File: config.mk
export PLATFORM = asap7
export DESIGN_NAME = uart_tx_flat
export DESIGN_NICKNAME = d
export VERILOG_FILES = /design/src/rtl/uart_tx_if.sv /design/src/rtl/uart_tx.sv /design/src/flat_wrapper.sv
export SDC_FILE = /design/constraint.sdc
export NUM_CORES = 1
export LEC_CHECK = 0
export ABC_AREA = 1
export BUFFER_PORTS_ARGS = -buffer_cell BUFx2_ASAP7_75t_R
export CAP_MARGIN = 20
export CORE_MARGIN = 1.5
export CORE_UTILIZATION = 37
export CORNER = BC
export CTS_BUF_LIST = BUFx2_ASAP7_75t_R
export DETAILED_ROUTE_END_ITERATION = 10
export SYNTH_ARGS = -nofsm -noshare
export SYNTH_HDL_FRONTEND = slang
export SYNTH_SLANG_ARGS = --single-unit
File: constraint.sdc
# times in ps, capacitances in fF
create_clock -name clk -period 250 [get_ports clk]
set_input_delay 50 -clock clk [delete_from_list [all_inputs] [get_ports clk]]
set_output_delay 50 -clock clk [all_outputs]
set_load 1 [all_outputs]
File: src/rtl/uart_tx_if.sv
// Byte-in / serial-out handshake between a byte producer and uart_tx.
interface uart_tx_if;
    logic       new_data;
    logic [7:0] data_in;
    logic       tx_busy;
    logic       tx;

    modport master (output new_data, output data_in, input tx_busy, input tx);
    modport slave  (input new_data, input data_in, output tx_busy, output tx);
endinterface

File: src/rtl/uart_tx.sv
// UART transmitter: start bit, 8 data bits LSB first, optional even parity, 1 or 2 stop bits.
// Define UART_TX_PARITY_EN to insert the even-parity bit after data bit 7.
module uart_tx #(
    parameter int CLK_FREQ  = 50_000_000,
    parameter int BAUD      = 115200,
    parameter int STOP_BITS = 1
) (
    input logic      clk,
    input logic      reset_N,
    uart_tx_if.slave bus
);
    localparam int              CLKS_PER_BIT = CLK_FREQ / BAUD;
    localparam int              CNT_W        = (CLKS_PER_BIT > 1) ? $clog2(CLKS_PER_BIT) : 1;
    localparam logic [CNT_W-1:0] CNT_LAST    = CNT_W'(CLKS_PER_BIT - 1);
    localparam logic            LAST_STOP    = (STOP_BITS == 2);

    generate
        if (CLKS_PER_BIT < 2) begin : g_bad_baud
            $error("uart_tx: CLK_FREQ/BAUD must be at least 2");
        end
        if (STOP_BITS != 1 && STOP_BITS != 2) begin : g_bad_stop
            $error("uart_tx: STOP_BITS must be 1 or 2");
        end
    endgenerate

`ifdef UART_TX_PARITY_EN
    typedef enum logic [2:0] {IDLE, START, DATA, PARITY, STOP} state_e;
`else
    typedef enum logic [2:0] {IDLE, START, DATA, STOP} state_e;
`endif

    state_e           state_q, state_d;
    logic [CNT_W-1:0] cnt_q, cnt_d;
    logic [2:0]       bit_idx_q, bit_idx_d;
    logic             stop_cnt_q, stop_cnt_d;
    logic [7:0]       shift_q, shift_d;
    logic             tx_q, tx_d;
    logic             busy_q, busy_d;
`ifdef UART_TX_PARITY_EN
    logic             parity_q, parity_d;
`endif

    logic bit_done;
    assign bit_done = (cnt_q == CNT_LAST);

    // tx_d is the value of the bit that the next state will present, so tx
    // changes on the same edge as the state and stays a pure register output.
    always_comb begin
        // NOTE: every output of this block gets a default first so no path leaves it unassigned (no latches).
        state_d    = state_q;
        cnt_d      = cnt_q;
        bit_idx_d  = bit_idx_q;
        stop_cnt_d = stop_cnt_q;
        shift_d    = shift_q;
        tx_d       = tx_q;
        busy_d     = busy_q;
`ifdef UART_TX_PARITY_EN
        parity_d   = parity_q;
`endif
        if (state_q != IDLE) begin
            cnt_d = bit_done ? '0 : cnt_q + CNT_W'(1);
        end

        case (state_q)
            IDLE: begin
                tx_d   = 1'b1;
                busy_d = 1'b0;
                if (bus.new_data && !busy_q) begin
                    state_d  = START;
                    shift_d  = bus.data_in;
                    cnt_d    = '0;
                    tx_d     = 1'b0;
                    busy_d   = 1'b1;
`ifdef UART_TX_PARITY_EN
                    parity_d = ^bus.data_in;
`endif
                end
            end
            START: begin
                if (bit_done) begin
                    state_d   = DATA;
                    bit_idx_d = 3'd0;
                    tx_d      = shift_q[0];
                end
            end
            DATA: begin
                if (bit_done) begin
                    shift_d   = {1'b0, shift_q[7:1]};
                    bit_idx_d = bit_idx_q + 3'd1;
                    if (bit_idx_q == 3'd7) begin
`ifdef UART_TX_PARITY_EN
                        state_d    = PARITY;
                        tx_d       = parity_q;
`else
                        state_d    = STOP;
                        stop_cnt_d = 1'b0;
                        tx_d       = 1'b1;
`endif
                    end else begin
                        tx_d = shift_q[1];
                    end
                end
            end
`ifdef UART_TX_PARITY_EN
            PARITY: begin
                if (bit_done) begin
                    state_d    = STOP;
                    stop_cnt_d = 1'b0;
                    tx_d       = 1'b1;
                end
            end
`endif
            STOP: begin
                if (bit_done) begin
                    if (stop_cnt_q == LAST_STOP) begin
                        state_d = IDLE;
                        busy_d  = 1'b0;
                    end else begin
                        stop_cnt_d = 1'b1;
                    end
                    tx_d = 1'b1;
                end
            end
            default: begin
                state_d = IDLE;
                tx_d    = 1'b1;
                busy_d  = 1'b0;
            end
        endcase
    end

    always_ff @(posedge clk) begin
        // NOTE: sequential state uses non-blocking assignments so every register samples pre-edge values.
        if (!reset_N) begin
            state_q    <= IDLE;
            cnt_q      <= '0;
            bit_idx_q  <= 3'd0;
            stop_cnt_q <= 1'b0;
            shift_q    <= 8'h00;
            tx_q       <= 1'b1;
            busy_q     <= 1'b0;
`ifdef UART_TX_PARITY_EN
            parity_q   <= 1'b0;
`endif
        end else begin
            state_q    <= state_d;
            cnt_q      <= cnt_d;
            bit_idx_q  <= bit_idx_d;
            stop_cnt_q <= stop_cnt_d;
            shift_q    <= shift_d;
            tx_q       <= tx_d;
            busy_q     <= busy_d;
`ifdef UART_TX_PARITY_EN
            parity_q   <= parity_d;
`endif
        end
    end

    assign bus.tx      = tx_q;
    assign bus.tx_busy = busy_q;

endmodule

File: src/flat_wrapper.sv
// flat-port wrapper written by rule: the top's interface ports become plain ports
module uart_tx_flat 
#(
    parameter int CLK_FREQ  = 50_000_000,
    parameter int BAUD      = 115200,
    parameter int STOP_BITS = 1
)
  (clk, reset_N, bus_new_data, bus_data_in, bus_tx_busy, bus_tx);
  uart_tx_if bus_i ();
  input logic clk;
  input logic reset_N;
  input wire logic [$bits(bus_i.new_data)-1:0] bus_new_data;
  input wire logic [$bits(bus_i.data_in)-1:0] bus_data_in;
  output wire logic [$bits(bus_i.tx_busy)-1:0] bus_tx_busy;
  output wire logic [$bits(bus_i.tx)-1:0] bus_tx;
  assign bus_i.new_data = bus_new_data;
  assign bus_i.data_in = bus_data_in;
  assign bus_tx_busy = bus_i.tx_busy;
  assign bus_tx = bus_i.tx;
  uart_tx #(.CLK_FREQ(CLK_FREQ), .BAUD(BAUD), .STOP_BITS(STOP_BITS)) u_core (.clk(clk), .reset_N(reset_N), .bus(bus_i));
endmodule
File: asap7_excerpts/config.mk
# From asap7/config.mk (excerpt)
# The design's config.mk overrides what is set with ?=.
export DONT_USE_CELLS          = *x1p*_ASAP7* *xp*_ASAP7*
export DONT_USE_CELLS          += SDF* ICG*
export PLACE_DENSITY ?= 0.60
export MIN_ROUTING_LAYER       ?= M2
export MIN_CLK_ROUTING_LAYER   ?= M4
export MAX_ROUTING_LAYER       ?= M7
File: asap7_excerpts/tech.lef
# From asap7/lef/asap7_tech_1x_201209.lef (excerpt)
LAYER M2
  TYPE ROUTING ;
  DIRECTION HORIZONTAL ;
  WIDTH 0.018 ;
  PITCH 0.045 0.036 ;
END M2
LAYER M3
  TYPE ROUTING ;
  DIRECTION VERTICAL ;
  PITCH 0.036 ;
  WIDTH 0.018 ;
END M3
LAYER M4
  TYPE ROUTING ;
  DIRECTION HORIZONTAL ;
  PITCH 0.048 ;
  WIDTH 0.024 ;
END M4
LAYER M5
  TYPE ROUTING ;
  DIRECTION VERTICAL ;
  PITCH 0.048 ;
  WIDTH 0.024 ;
END M5
LAYER M6
  TYPE ROUTING ;
  DIRECTION HORIZONTAL ;
  PITCH 0.064 ;
  WIDTH 0.032 ;
END M6
LAYER M7
  TYPE ROUTING ;
  DIRECTION VERTICAL ;
  PITCH 0.064 ;
  WIDTH 0.032 ;
  TYPE ROUTING ;
  DIRECTION VERTICAL ;
END M7
# From asap7/lef/asap7sc7p5t_28_R_1x_220121a.lef (excerpt)
SITE asap7sc7p5t
  CLASS CORE ;
  SIZE 0.054 BY 0.270 ;
END asap7sc7p5t
File: asap7_excerpts/setRC.tcl
# From asap7/setRC.tcl (excerpt)
# Resistance in kohm and capacitance in fF, per um of wire. Final timing uses extracted values instead.
set_layer_rc -layer M2 -resistance 4.62311E-02 -capacitance 1.84542E-01
set_layer_rc -layer M3 -resistance 3.63251E-02 -capacitance 1.53955E-01
set_layer_rc -layer M4 -resistance 2.03083E-02 -capacitance 1.89434E-01
set_layer_rc -layer M5 -resistance 1.93005E-02 -capacitance 1.71593E-01
set_layer_rc -layer M6 -resistance 1.18619E-02 -capacitance 1.76146E-01
set_layer_rc -layer M7 -resistance 1.25311E-02 -capacitance 1.47030E-01
set_wire_rc -signal -resistance 3.23151E-02 -capacitance 1.73323E-01
set_wire_rc -clock -resistance 5.13971E-02 -capacitance 1.44549E-01
File: asap7_excerpts/cells.lib
/* Excerpt of the cell library that the flow read, with its values unchanged. It holds, for a
   selection of cell families, the type with the most total area after synthesis of run 1. It also
   covers part of the worst setup path after synthesis of run 1. Some of that path's arcs have their
   delay table, with only the index points near the path's slews and loads. The other tables are
   samples, cut to their first index points. Units and nominal conditions, the same in each file,
   are given once. Everything else is left out. */
/* asap7/lib/NLDM/asap7sc7p5t_AO_RVT_FF_nldm_211120.lib.gz */
library (asap7sc7p5t_AO_RVT_FF_nldm_211120) {
  delay_model : table_lookup;
  capacitive_load_unit (1,ff);
  leakage_power_unit : "1pW";
  time_unit : "1ps";
  voltage_unit : "1V";
  input_threshold_pct_fall : 50;
  input_threshold_pct_rise : 50;
  nom_temperature : 0;
  nom_voltage : 0.77;
  output_threshold_pct_fall : 50;
  output_threshold_pct_rise : 50;
  slew_lower_threshold_pct_fall : 10;
  slew_lower_threshold_pct_rise : 10;
  slew_upper_threshold_pct_fall : 90;
  slew_upper_threshold_pct_rise : 90;
  operating_conditions (PVT_0P77V_0C) {
    process : 1;
    temperature : 0;
    voltage : 0.77;
  }
  lu_table_template (delay_template_7x7_x1) {
    variable_1 : input_net_transition;
    variable_2 : total_output_net_capacitance;
  }
  power_lut_template (power_template_7x7_x1) {
    variable_1 : input_transition_time;
    variable_2 : total_output_net_capacitance;
  }
  cell (AOI21x1_ASAP7_75t_R) {
    area : 0.11664;
    leakage_power () {
      value : 80.7926;
    }
    pin (Y) {
      direction : output;
      function : "(!A1 * !B) + (!A2 * !B)";
      timing () {
        related_pin : "A2";
        timing_sense : negative_unate;
        timing_type : combinational;
        cell_rise (delay_template_7x7_x1) {
          index_1 ("10, 20");
          index_2 ("0.36, 0.72, 1.44, 2.88, 5.76, 11.52");
          values ( \
            "7.76555, 8.77546, 10.6628, 14.3608, 21.6687, 36.3202", \
            "9.39493, 10.5845, 12.7651, 16.7629, 24.143, 38.7732" \
          );
        }
      }
      internal_power () {
        related_pin : "B";
        when : "(!A1 * !A2)";
        rise_power (power_template_7x7_x1) {
          index_1 ("5, 10");
          index_2 ("0.36, 0.72");
          values ( \
            "0.3248, 0.329582", \
            "0.319334, 0.321987" \
          );
        }
      }
    }
    pin (A1) {
      direction : input;
      capacitance : 1.23979;
    }
    pin (A2) {
      direction : input;
      capacitance : 1.08977;
    }
    pin (B) {
      direction : input;
      capacitance : 1.24162;
    }
  }
}
/* asap7/lib/NLDM/asap7sc7p5t_INVBUF_RVT_FF_nldm_220122.lib.gz */
library (asap7sc7p5t_INVBUF_RVT_FF_nldm_211120) {
  lu_table_template (delay_template_7x7_x1) {
    variable_1 : input_net_transition;
    variable_2 : total_output_net_capacitance;
  }
  cell (INVx3_ASAP7_75t_R) {
    area : 0.0729;
    pin (Y) {
      direction : output;
      function : "!A";
      timing () {
        related_pin : "A";
        timing_sense : negative_unate;
        timing_type : combinational;
        cell_rise (delay_template_7x7_x1) {
          index_1 ("20, 40");
          index_2 ("1.44, 2.88, 5.76");
          values ( \
            "7.22276, 9.47072, 13.0249", \
            "9.57215, 12.661, 17.4437" \
          );
        }
      }
    }
    pin (A) {
      direction : input;
      capacitance : 1.95945;
    }
  }
}
/* asap7/lib/NLDM/asap7sc7p5t_OA_RVT_FF_nldm_211120.lib.gz */
library (asap7sc7p5t_OA_RVT_FF_nldm_211120) {
  cell (OAI21x1_ASAP7_75t_R) {
    area : 0.11664;
    leakage_power () {
      value : 91.5746;
    }
    pin (Y) {
      direction : output;
      function : "(!A1 * !A2) + (!B)";
    }
    pin (A1) {
      direction : input;
      capacitance : 1.23921;
    }
    pin (A2) {
      direction : input;
      capacitance : 1.07892;
    }
    pin (B) {
      direction : input;
      capacitance : 1.37889;
    }
  }
}
/* asap7/lib/NLDM/asap7sc7p5t_SIMPLE_RVT_FF_nldm_211120.lib.gz */
library (asap7sc7p5t_SIMPLE_RVT_FF_nldm_250407) {
  lu_table_template (delay_template_7x7) {
    variable_1 : input_net_transition;
    variable_2 : total_output_net_capacitance;
  }
  cell (NAND2x1_ASAP7_75t_R) {
    area : 0.08748;
    cell_leakage_power : 73.0228;
    leakage_power () {
      value : 73.0228;
    }
    pin (Y) {
      direction : output;
      function : "(!A) + (!B)";
      timing () {
        related_pin : "B";
        timing_sense : negative_unate;
        timing_type : combinational;
        cell_fall (delay_template_7x7) {
          index_1 ("40, 80, 160");
          index_2 ("0.72, 1.44");
          values ( \
            "9.01385, 12.2779", \
            "10.4924, 14.7092", \
            "11.2839, 16.9624" \
          );
        }
      }
    }
    pin (A) {
      direction : input;
      capacitance : 1.07898;
    }
    pin (B) {
      direction : input;
      capacitance : 1.08055;
    }
  }
}
/* asap7/lib/NLDM/asap7sc7p5t_SEQ_RVT_FF_nldm_220123.lib */
library (asap7sc7p5t_SEQ_RVT_FF_nldm_220123) {
  lu_table_template (delay_template_7x7) {
    variable_1 : input_net_transition;
    variable_2 : total_output_net_capacitance;
  }
  power_lut_template (passive_power_template_7x1) {
    variable_1 : input_transition_time;
  }
  cell (DFFHQNx1_ASAP7_75t_R) {
    area : 0.2916;
    leakage_power () {
      value : 150.698;
    }
    pin (QN) {
      direction : output;
      function : "IQN";
      timing () {
        related_pin : "CLK";
        timing_sense : non_unate;
        timing_type : rising_edge;
        cell_fall (delay_template_7x7) {
          index_1 ("5, 10");
          index_2 ("1.44, 2.88, 5.76, 11.52");
          values ( \
            "35.789, 41.5655, 50.4255, 65.2031", \
            "37.3171, 43.095, 51.954, 66.7169" \
          );
        }
      }
    }
    pin (CLK) {
      direction : input;
      capacitance : 0.52201;
      internal_power () {
        when : "(!D * !QN)";
        fall_power (passive_power_template_7x1) {
          index_1 ("5, 10");
          values ( \
            "0.729938, 0.724046" \
          );
        }
      }
    }
    pin (D) {
      direction : input;
      capacitance : 0.62135;
    }
    ff (IQN,IQNN) {
      clocked_on : "CLK";
      next_state : "!D";
    }
  }
}
Cells and area after synthesis of run 1, for the excerpt's cell types
- cells by type (cell type ; number ; area of all instances (um2)):
    DFFHQNx1 ; 24 ; 6.998
    AOI21x1 ; 24 ; 2.799
    NAND2x1 ; 27 ; 2.362
    OAI21x1 ; 16 ; 1.866
    INVx3 ; 1 ; 0.073
    other types (23) ; 95 ; 8.923
    total ; 187 ; 23.022

Worst setup path after synthesis of run 1, arc by arc
No wires, ideal clock.
- kind: flip-flop to flip-flop
- launch clock arrival: 0.0 ps
- arc by arc (cell type ; pins ; transitions ; input slew (ps) ; fanout ; load capacitance (fF) ; cell delay (ps)):
    DFFHQNx1 ; CLK->QN ; rise->fall ; 0.0 ; 4 ; 4.85 ; 46.1
    INVx3 ; A->Y ; fall->rise ; 33.9 ; 4 ; 5.32 ; 15.4
    NOR2x2 ; B->Y ; rise->fall ; 18.9 ; 1 ; 2.89 ; 11.3
    NAND3x2 ; A->Y ; fall->rise ; 12.5 ; 4 ; 5.40 ; 15.5
    NOR2x2 ; B->Y ; rise->fall ; 28.2 ; 3 ; 2.78 ; 12.6
    AOI21x1 ; A2->Y ; fall->rise ; 14.1 ; 8 ; 8.63 ; 30.0
    NAND2x1 ; B->Y ; rise->fall ; 54.6 ; 1 ; 1.09 ; 11.4
    AOI21x1 ; A2->Y ; fall->rise ; 16.3 ; 1 ; 0.62 ; 9.6
- arrival: 152.0 ps
- required time: 235.9 ps
- slack: 84.0 ps

==> run_results.csv, run 1 <==
group,metric,value,unit
placed_design,placedCellCount,250,
finish,sequential_cell_area,7.00,µm²
synth,ys_seq_area_share,30.4,%
floorplan,initial_core_util,38.9,%
setup_path,timing.critical_path.required,274,ps
clock_network,postCtsResizedCells,0,
synth,synthSimpleGateAreaFrac,31.4,%
floorplan,dieWidth,10.9,µm
synth,yosysUniqueCellTypes,28,
clock_network,post-cts-setup-buffers,0,
synth,synth_comb_area_leader,"simple AND/OR/NAND/NOR gates",
timing,max_slew_headroom,71.8,%
clock_network,cts_tree,"built",
timing,fin_skew,3.74,ps
timing,max_freq,5120,MHz
global_routing,grt_max_degree,18,
finish,final_layout_size_suffix_gt1_share,19.8,%
status,status,"complete, no violations",
timing,hold_viol,0,
synth,synth_cells,187,
global_routing,grt_usage,4.02,%
setup_path,kind_of_start_point_of_the_critical_path,"register",
finish,design.final.nets,210,
worst_hold_path,min_delay_path_depth,3,
clock_network,cts-hold-fix-buffers,0,
drt,routed_wire_length_per_instance,1.45,µm
finish,layout_commonest_cell,"NAND2x1",
setup_path,setup.worst_path.end_class,"register",
clock_network,clk_latency,37,ps
global_routing,grt_pass1_vias,1367,
timing,finalSetupViolations,0,
drt,post-route-drc-count,0,
drt,first_pass_iteration_count_of_the_detailed_router,2,
worst_hold_path,worst_hold_startpoint,"bus_data_in[7]",
timing,timing.final.crit_share,78.1,%
setup_path,critPathLaunch,"u_core.state_q[0]$_SDFFE_PN0P_",
synth,postSynth.topFlopCell,"DFFHQNx1",
clock_network,htreeDepth,1,
synth,post_synth_instance_area,23.0,µm²
clock_network,cts_root_buffer,"BUFx2",
drt,routed-via-count,1433,
synth,xor_and_xnor_area_share_after_synthesis,0.697,%
power,worst_ir_drop_vdd,0.00401,V
floorplan,floorplan.core_area,59.2,µm²
setup_path,critical-path-max-stage-delay,60,ps
floorplan,die_area,119,µm²
timing,period_needed,195,ps
power,pwr_cell_area,21600,nW/µm²
global_routing,first_pass_grt_wire_length,630,µm
finish,multiInputGateArea,14.0,µm²
floorplan,io-pin-count,13,
setup_path,crit_path_cell_trace,"AND2x4, AND3x4, AOI21x1, NAND2x1, AOI21x1",
floorplan,fp-row-count,28,
finish,layout.cells.most_common_list,"NAND2x1 (27), INVx1 (26), AOI21x1 (24), DFFHQNx1 (24), OAI21x1 (16)",
placed_design,detailed_place_hpwl,282,µm
setup_path,worst-r2r-cell-count,5,
timing,setup_tns,0,ps
placed_design,port_buffers,12,
setup_path,cp.arrival,220,ps
timing,worst-slew-pin-transition,90.4,ps
synth,ys_warns,1,
placed_design,gp_congestion,0.526,
drt,ant_nets,0,
finish,antenna_cells_inserted,0,
setup_path,path_class,"register to register",
drt,first_iter_violations,12,
global_routing,grt_remaining_overflow,0,
floorplan,chipHeight,10.9,µm
clock_network,maximum_clock_insertion_buffer_count,2,
synth,ffs_w_async_s_r_synth,0,%
finish,fillers,301,
drt,finalWirelength,367,µm
timing,final-max-slew-violation-count,0,
clock_network,path_clk_slew,30,ps
drt,vias_per_cell,5.66,
setup_path,source_of_the_worst_register_to_register_timing_path,"u_core.state_q[0]$_SDFFE_PN0P_",
synth,synthesis.area_per_instance,0.123,µm²
finish,syn2layout_area_growth,9.37,%
synth,ys_seq_elements,24,
clock_network,cts_num_sinks,24,
setup_path,cpMaxStageDelayCell,"DFFHQNx1",
finish,fin_cells,253,
synth,syn-num-nets,198,
setup_path,crit_top_cell,"AOI21x1",
worst_hold_path,holdCritPathClass,"primary input to register",
clock_network,cts_made_buffers,3,
flow_run,drv.max_cap_violation_count,0,
setup_path,crit_fanout,12,
power,total_leakage_power,0.0137,µW
synth,fraction_of_the_mapped_netlist_area_in_compound_gates,28.7,%
synth,synth_fa_ha_area_share,0,%
timing,grt_setup_unrepaired,"no",
==> Yosys cell counts, types with 2 or more instances <==
cell      number  area [µm²]
AO21x1        15        1.31
NOR2x1        15        1.31
DFFHQNx1      24        7.00
BUFx6f         2       0.292
NOR2x2         4       0.583
AOI21x1       24        2.80
BUFx3          2       0.175
NAND2x2        3       0.437
INVx1         26        1.14
OAI21x1       16        1.87
AND2x2         2       0.175
OA21x2         5       0.510
NAND2x1       27        2.36
NAND3x1        3       0.481
NOR3x1         6       0.962
==> through the flow <==
stage / total power [µW] / hold WS [ps] / instance area, µm² / worst slack, ps / util [%]
6_report: 545 / 27.7 / 25.2 / 54.6 / 42.5
4_1_cts: 551 / 26.7 / 25.2 / 54.3 / 42.5
5_1_grt: 568 / 26.4 / 25.2 / 48.3 / 42.5
3_5_place_dp: 494 / 48.7 / 25.0 / 55.9 / 42.2
3_3_place_gp: 494 / 48.6 / 25.0 / 56.0 / 42.2
2_1_floorplan: 480 / 46.9 / 23.0 / 84.0 / -
==> path summary, 6_finish.rpt <==
check	slack (ps)	to
min reg2reg	50	u_core.bit_idx_q[1]$_SDFFE_PN0P_
max reg2reg	55	u_core.shift_q[2]$_SDFFE_PN0P_
max	55	u_core.shift_q[2]$_SDFFE_PN0P_
min	28	u_core.shift_q[7]$_SDFFE_PN0P_
==> area by class of cell <==
cell class	count	share of cell area, %
clock buffers	3	0.869
inverters	29	5.44
multi-input cells	128	55.6
flip-flops and latches	24	27.8
well taps	56	6.49
repair buffers	13	3.82
==> cells by family after synthesis <==
kind of cell    after synthesis
simple gates                 66
compound gates               61
buf+inv                      35
flops                        24
xor+xnor                      1
==> routing by layer <==
metal / GRT usage, % / vias to the layer above / routed length [µm]
M5: 0.824 / 0 / 7
M4: 1.56 / 6 / 23
M1: - / 621 / -
M2: 8.77 / 759 / 152
M6: 0 / 0 / 0
M3: 8.21 / 47 / 183
M7: 0 / - / 0
==> power breakdown <==
part | leakage, µW | total [µW] | switching (µW) | internal [µW]
clock network | 0.000130 | 60.3 | 43.8 | 16.5
registers | 0.00391 | 216 | 31.0 | 185
logic | 0.00965 | 268 | 171 | 97.3
==> critical path, delay by kind of cell (launching register included) <==
family,cells,cell delay [ps]
simple gates,3,69
compound gates,2,49
flops,1,60
==> registers in the layout, summed over array words and instances (netlist names) <==
| name | cells |
|---|---|
| u_core.cnt_q | 9 |
| u_core.shift_q | 8 |
| u_core.bit_idx_q | 3 |
| u_core.bus.tx_busy | 1 |
| u_core.bus.tx | 1 |
| u_core.state_q | 2 |
No activity file was read; power rests on OpenSTA's default activity.
==> run 2: changes to the inputs <==
==> constraint.sdc (replaced) <==
# times in ps, capacitances in fF
create_clock -name clk -period 160 [get_ports clk]
set_input_delay 32 -clock clk [delete_from_list [all_inputs] [get_ports clk]]
set_output_delay 32 -clock clk [all_outputs]
set_load 1 [all_outputs]
==> run_results.csv, run 2 (synthesis results as in run 1) <==
group,metric,value,unit
status,status,"complete, no violations",
clock_network,cts_num_sinks,24,
power,cellInternalPower,564,µW
power,total_leakage_power,0.0188,µW
drt,routed-via-count,1597,
timing,finalSetupViolations,0,
power,power.share.sequential,33.3,%
floorplan,die_area,119,µm²
placed_design,detailed_place_hpwl,313,µm
drt,finalWirelength,396,µm
timing,grt_setup_unrepaired,"yes",
finish,antenna_cells_inserted,0,
drt,ant_nets,0,
drt,m3_wirelength,177,µm
setup_path,cell_family_contributing_the_most_delay_on_the_critical_path,"flip-flops",
finish,sequential_cell_area,7.04,µm²
setup_path,critPathBufInv,2,
finish,final_layout_size_suffix_gt1_share,35.7,%
global_routing,grt_max_degree,16,
power,power.combinational.fraction,56.0,%
timing,hold_viol,0,
power,p_sw_share,42.9,%
floorplan,dieWidth,10.9,µm
worst_hold_path,min_delay_path_depth,3,
setup_path,setup.worst_path.end_class,"register",
clock_network,htreeDepth,1,
placed_design,pre_cts_ws,-3.29,ps
global_routing,grt_usage,4.28,%
timing,max_slew_headroom,85.3,%
clock_network,cts_root_buffer,"BUFx2",
finish,layout.cells.most_common_list,"BUFx3 (33), NAND2x1 (25), INVx1 (24), AOI21x1 (24), DFFHQNx1 (21)",
power,switchingPower,424,µW
setup_path,critical-path-max-stage-delay,50,ps
finish,largest_registers,"u_core.cnt_q x9, u_core.shift_q x8, u_core.bit_idx_q x3",
floorplan,chipHeight,10.9,µm
clock_network,maximum_clock_insertion_buffer_count,2,
setup_path,critical_path_depth,8,
drt,post-route-drc-count,0,
drt,routed_wire_length_per_instance,1.36,µm
timing,final_critical_path_setup_slack,1.33,ps
clock_network,clk_latency,38,ps
drt,drt-m2-wl,184,µm
floorplan,fp-row-count,28,
drt,first_iter_violations,18,
global_routing,grt_remaining_overflow,0,
placed_design,postPlaceCellArea,28.0,µm²
finish,syn2layout_area_growth,26.1,%
timing,fin_skew,3.15,ps
setup_path,kind_of_start_point_of_the_critical_path,"register",
power,pwr_cell_area,34000,nW/µm²
setup_path,cpMaxStageDelayCell,"DFFHQNx2",
placed_design,gp_congestion,0.531,
setup_path,timing.critical_path.required,188,ps
placed_design,port_buffers,12,
setup_path,worst-r2r-cell-count,8,
finish,multiInputGateArea,14.2,µm²
finish,finished_layout_cell_area,29.0,µm²
setup_path,path_class,"register to register",
drt,first_pass_iteration_count_of_the_detailed_router,2,
global_routing,first_pass_grt_wire_length,676,µm
timing,period_needed,159,ps
clock_network,cts_made_buffers,3,
timing,worst-slew-pin-transition,46.9,ps
clock_network,cts_tree,"built",
power,clock_power_share,10.7,%
finish,layout_commonest_cell,"BUFx3",
finish,largest_register,"u_core.cnt_q",
finish,largest_register_ffs,9,
timing,setup_tns,0,ps
flow_run,drv.max_cap_violation_count,0,
clock_network,path_clk_slew,33,ps
drt,vias_per_cell,5.49,
setup_path,cp.arrival,187,ps
timing,max_freq,6300,MHz
worst_hold_path,holdCritPathClass,"primary input to register",
global_routing,grt_pass1_vias,1518,
timing,timing.final.crit_share,99.2,%
drt,wl_m4,21,µm
setup_path,crit_path_cell_trace,"INVx3, NOR2x2, NAND3x2, NOR2x2, AOI21x1, BUFx6f, NAND2x1, AOI21x1",
floorplan,io-pin-count,13,
finish,fillers,318,
timing,final-max-slew-violation-count,0,
floorplan,floorplan.core_area,59.2,µm²
floorplan,initial_core_util,38.9,%
power,worst_ir_drop_vdd,0.00671,V
setup_path,crit_fanout,8,
finish,design.final.nets,247,
==> run 2: cell types whose count changed in the layout (fill, tap and decap cells not counted), moves of 2 or more <==
cell	previous run	this run
INVx2	1	3
NAND2x1	27	25
DFFHQNx1	24	21
DFFHQNx2	0	3
NAND2x2	3	5
BUFx3	1	33
BUFx6f	0	4
INVx1	26	24
==> run 2: what timing repair did <==
action                                  in CTS  in global routing
setup buffers                                0                  5
hold buffers                                 0                  0
endpoints found under the setup margin       6                 16
pin swaps                                    0                  5
resized for setup                            2                  5
==> run 2: final timing paths <==
| path | startpoint | endpoint | slack, ps |
|---|---|---|---|
| max | u_core.cnt_q[6]$_SDFF_PN0_ | u_core.shift_q[7]$_SDFFE_PN0P_ | 1 |
| min | bus_data_in[7] | u_core.shift_q[7]$_SDFFE_PN0P_ | 7 |
| max reg2reg | u_core.cnt_q[6]$_SDFF_PN0_ | u_core.shift_q[7]$_SDFFE_PN0P_ | 1 |
| min reg2reg | u_core.bit_idx_q[0]$_SDFFE_PN0P_ | u_core.bit_idx_q[1]$_SDFFE_PN0P_ | 49 |
==> run 2: power groups by stage <==
stage | Combinational (µW) | Sequential [µW] | Clock, µW
after global routing | 576 | 332 | 117
after detailed placement | 537 | 336 | 0
after global placement | 538 | 336 | 0
after floorplan | 423 | 328 | 0
after CTS | 542 | 328 | 109
final | 553 | 329 | 106
==> run 2: area by class of cell <==
type	count	share of cell area, %
Tap cell	56	5.63
Multi-Input combinational cell	128	48.9
Clock inverter	1	0.251
Timing Repair Buffer	50	15.4
Sequential cell	24	24.3
Clock buffer	3	0.753
Inverter	29	4.82
==> run 2: stage by stage <==
stage | instances | hold slack (ps) | power [µW] | util [%]
2_1_floorplan | 187 | 36.8 | 750 | -
3_3_place_gp | 282 | 48.1 | 874 | 47.3
3_5_place_dp | 282 | 48.5 | 873 | 47.3
4_1_cts | 286 | 5.84 | 980 | 48.0
5_1_grt | 291 | 4.42 | 1030 | 49.0
6_report | 291 | 7.40 | 988 | 49.0
==> run 2: tightest hold or removal path, stage by stage <==
cell	delay, ps
BUFx2	11
NAND2x1	9
AOI21x1	7
==> run 2: metal layers <==
metal | part of all wire [%] | track usage, %
M7 | 0 | 0
M6 | 0 | 0
M5 | 3.0 | 1.58
M4 | 5.3 | 1.10
M3 | 45 | 7.98
M2 | 46 | 10.2
==> run 3: changes to the inputs <==
--- a/config.mk
+++ b/config.mk
@@ -7,11 +7,12 @@
 export LEC_CHECK = 0
 export ABC_AREA = 1
 export BUFFER_PORTS_ARGS = -buffer_cell BUFx2_ASAP7_75t_R
-export CAP_MARGIN = 20
+export CAP_MARGIN = 30
 export CORE_MARGIN = 1.5
 export CORE_UTILIZATION = 37
 export CORNER = BC
 export CTS_BUF_LIST = BUFx2_ASAP7_75t_R
+export CTS_CLUSTER_SIZE = 28
 export DETAILED_ROUTE_END_ITERATION = 10
 export SYNTH_ARGS = -nofsm -noshare
 export SYNTH_HDL_FRONTEND = slang
==> constraint.sdc (replaced) <==
# times in ps, capacitances in fF
create_clock -name clk -period 160 [get_ports clk]
set_input_delay 40 -clock clk [delete_from_list [all_inputs] [get_ports clk]]
set_output_delay 40 -clock clk [all_outputs]
set_load 1 [all_outputs]
==> run_results.csv, run 3 (synthesis results as in run 1) <==
group,metric,value,unit
timing,timing.final.crit_share,99.3,%
setup_path,setup.worst_path.end_class,"register",
floorplan,die_area,119,µm²
global_routing,grt_usage,4.30,%
finish,multiInputGateArea,14.2,µm²
placed_design,placedCellCount,282,
clock_network,cts_root_buffer,"BUFx2",
finish,largest_registers,"u_core.cnt_q x9, u_core.shift_q x8, u_core.bit_idx_q x3",
drt,post-route-drc-count,0,
floorplan,initial_core_util,38.9,%
power,total_leakage_power,0.0189,µW
placed_design,gp_congestion,0.531,
finish,antenna_cells_inserted,0,
setup_path,path_class,"register to register",
drt,ant_nets,0,
drt,finalWirelength,391,µm
timing,period_needed,159,ps
finish,layout_commonest_cell,"BUFx3",
worst_hold_path,holdCritPathClass,"primary input to register",
global_routing,grt_max_degree,16,
finish,fillers,320,
clock_network,clk_latency,37,ps
global_routing,use_m4,1.10,%
clock_network,htreeDepth,1,
timing,finalSetupViolations,0,
global_routing,grtUsagem2,10.2,%
global_routing,grt_remaining_overflow,0,
timing,hold_viol,0,
timing,final-max-slew-violation-count,0,
finish,design.final.nets,248,
timing,fin_skew,3.14,ps
finish,largest_register,"u_core.cnt_q",
setup_path,cp.arrival,187,ps
floorplan,io-pin-count,13,
timing,worst-slew-pin-transition,47.0,ps
power,worst_ir_drop_vdd,0.00669,V
power,total_power,990,µW
drt,first_pass_iteration_count_of_the_detailed_router,3,
floorplan,dieWidth,10.9,µm
finish,layout.cells.most_common_list,"BUFx3 (34), NAND2x1 (25), INVx1 (24), AOI21x1 (24), DFFHQNx1 (21)",
setup_path,timing.critical_path.required,188,ps
setup_path,rrSetupSlack,1,ps
global_routing,top_usage_layer,"M2",
drt,routed_wire_length_per_instance,1.34,µm
setup_path,source_of_the_worst_register_to_register_timing_path,"u_core.cnt_q[1]$_SDFF_PN0_",
finish,fin_cells,292,
clock_network,maximum_clock_insertion_buffer_count,2,
power,switchingPower,423,µW
global_routing,grt_util_m3,8.06,%
global_routing,first_pass_grt_wire_length,679,µm
power,power.combinational.fraction,56.3,%
placed_design,detailed_place_hpwl,313,µm
global_routing,grt_pass1_vias,1526,
setup_path,kind_of_start_point_of_the_critical_path,"register",
power,clock_power_share,10.6,%
clock_network,path_clk_slew,33,ps
finish,final_layout_size_suffix_gt1_share,36.0,%
floorplan,floorplan.core_area,59.2,µm²
finish,largest_register_ffs,9,
drt,first_iter_violations,16,
power,power.share.sequential,33.1,%
clock_network,cts_tree,"built",
flow_run,drv.max_cap_violation_count,0,
setup_path,critPathLaunch,"u_core.cnt_q[1]$_SDFF_PN0_",
timing,max_freq,6290,MHz
power,p_sw_share,42.8,%
timing,max_slew_headroom,85.3,%
power,cellInternalPower,567,µW
drt,routed-via-count,1569,
clock_network,cts_num_sinks,24,
status,status,"complete, no violations",
floorplan,chipHeight,10.9,µm
placed_design,port_buffers,12,
setup_path,crit_fanout,8,
worst_hold_path,worst_hold_startpoint,"bus_data_in[7]",
clock_network,cts_made_buffers,3,
drt,vias_per_cell,5.37,
timing,grt_setup_unrepaired,"yes",
floorplan,fp-row-count,28,
finish,sequential_cell_area,7.04,µm²
power,pwr_cell_area,34000,nW/µm²
finish,syn2layout_area_growth,26.5,%
==> run 3: cell types whose count changed in the layout (fill, tap and decap cells not counted), sizes merged <==
| cell | previous run | this run |
|---|---|---|
| BUF | 53 | 54 |
==> run 3: timing repair <==
| item | 4_1_cts | 5_1_grt |
|---|---|---|
| cloned | 0 | 0 |
| hold buffers | 0 | 0 |
| endpoints found under the setup margin | 7 | 16 |
| resized for setup | 2 | 5 |
| setup buffers | 1 | 5 |
| pin swaps | 0 | 5 |
==> run 3: metal layers <==
layer	routed length, µm	vias to the layer above	part of all wire, %
M7	0	-	0
M6	0	0	0
M5	12	0	3.1
M4	18	11	4.6
M3	176	39	45
M2	183	821	47
M1	-	698	-
==> run 3: power by group through the flow <==
stage / logic, µW / registers, µW / clock network, µW
after global placement: 538 / 336 / 0
after CTS: 547 / 327 / 109
final: 558 / 327 / 105
after global routing: 582 / 331 / 117
after detailed placement: 537 / 336 / 0
after floorplan: 423 / 328 / 0
==> run 3: final timing paths <==
path	endpoint	cells past startpoint
worst max-delay path	u_core.shift_q[7]$_SDFFE_PN0P_	7
worst min-delay path	u_core.shift_q[7]$_SDFFE_PN0P_	3
worst max register to register	u_core.shift_q[7]$_SDFFE_PN0P_	7
worst min register to register	u_core.bit_idx_q[1]$_SDFFE_PN0P_	2
==> run 3: final cells by class <==
type                    count  share of cell area (%)
clock buffers               3                   0.751
clock inverters             1                   0.250
inverters                  29                    4.81
multi-input cells         128                    48.8
flip-flops and latches     24                    24.2
well taps                  56                    5.61
repair buffers             51                    15.6
==> run 3: metrics by stage <==
step / worst slack, ps / utilization [%] / cell area [µm²] / hold slack (ps) / setup TNS, ps
after floorplan: -4.80 / - / 23.1 / 44.8 / -40.3
after global placement: -0.797 / 47.3 / 28.0 / 48.1 / -1.31
after detailed placement: -3.29 / 47.3 / 28.0 / 48.5 / -12.6
after CTS: 2.28 / 48.2 / 28.5 / 13.8 / 0
after global routing: -4.21 / 49.2 / 29.1 / 12.4 / -30.9
final: 1.08 / 49.2 / 29.1 / 15.5 / 0
==> run 3: critical path: stages (launching register included) <==
cell and delay [ps]:
DFFHQNx2 56, NAND2x2 13, OR2x6 20, NOR2x2 10, AOI21x1 11, BUFx6f 18
NAND2x1 10, AOI21x1 8
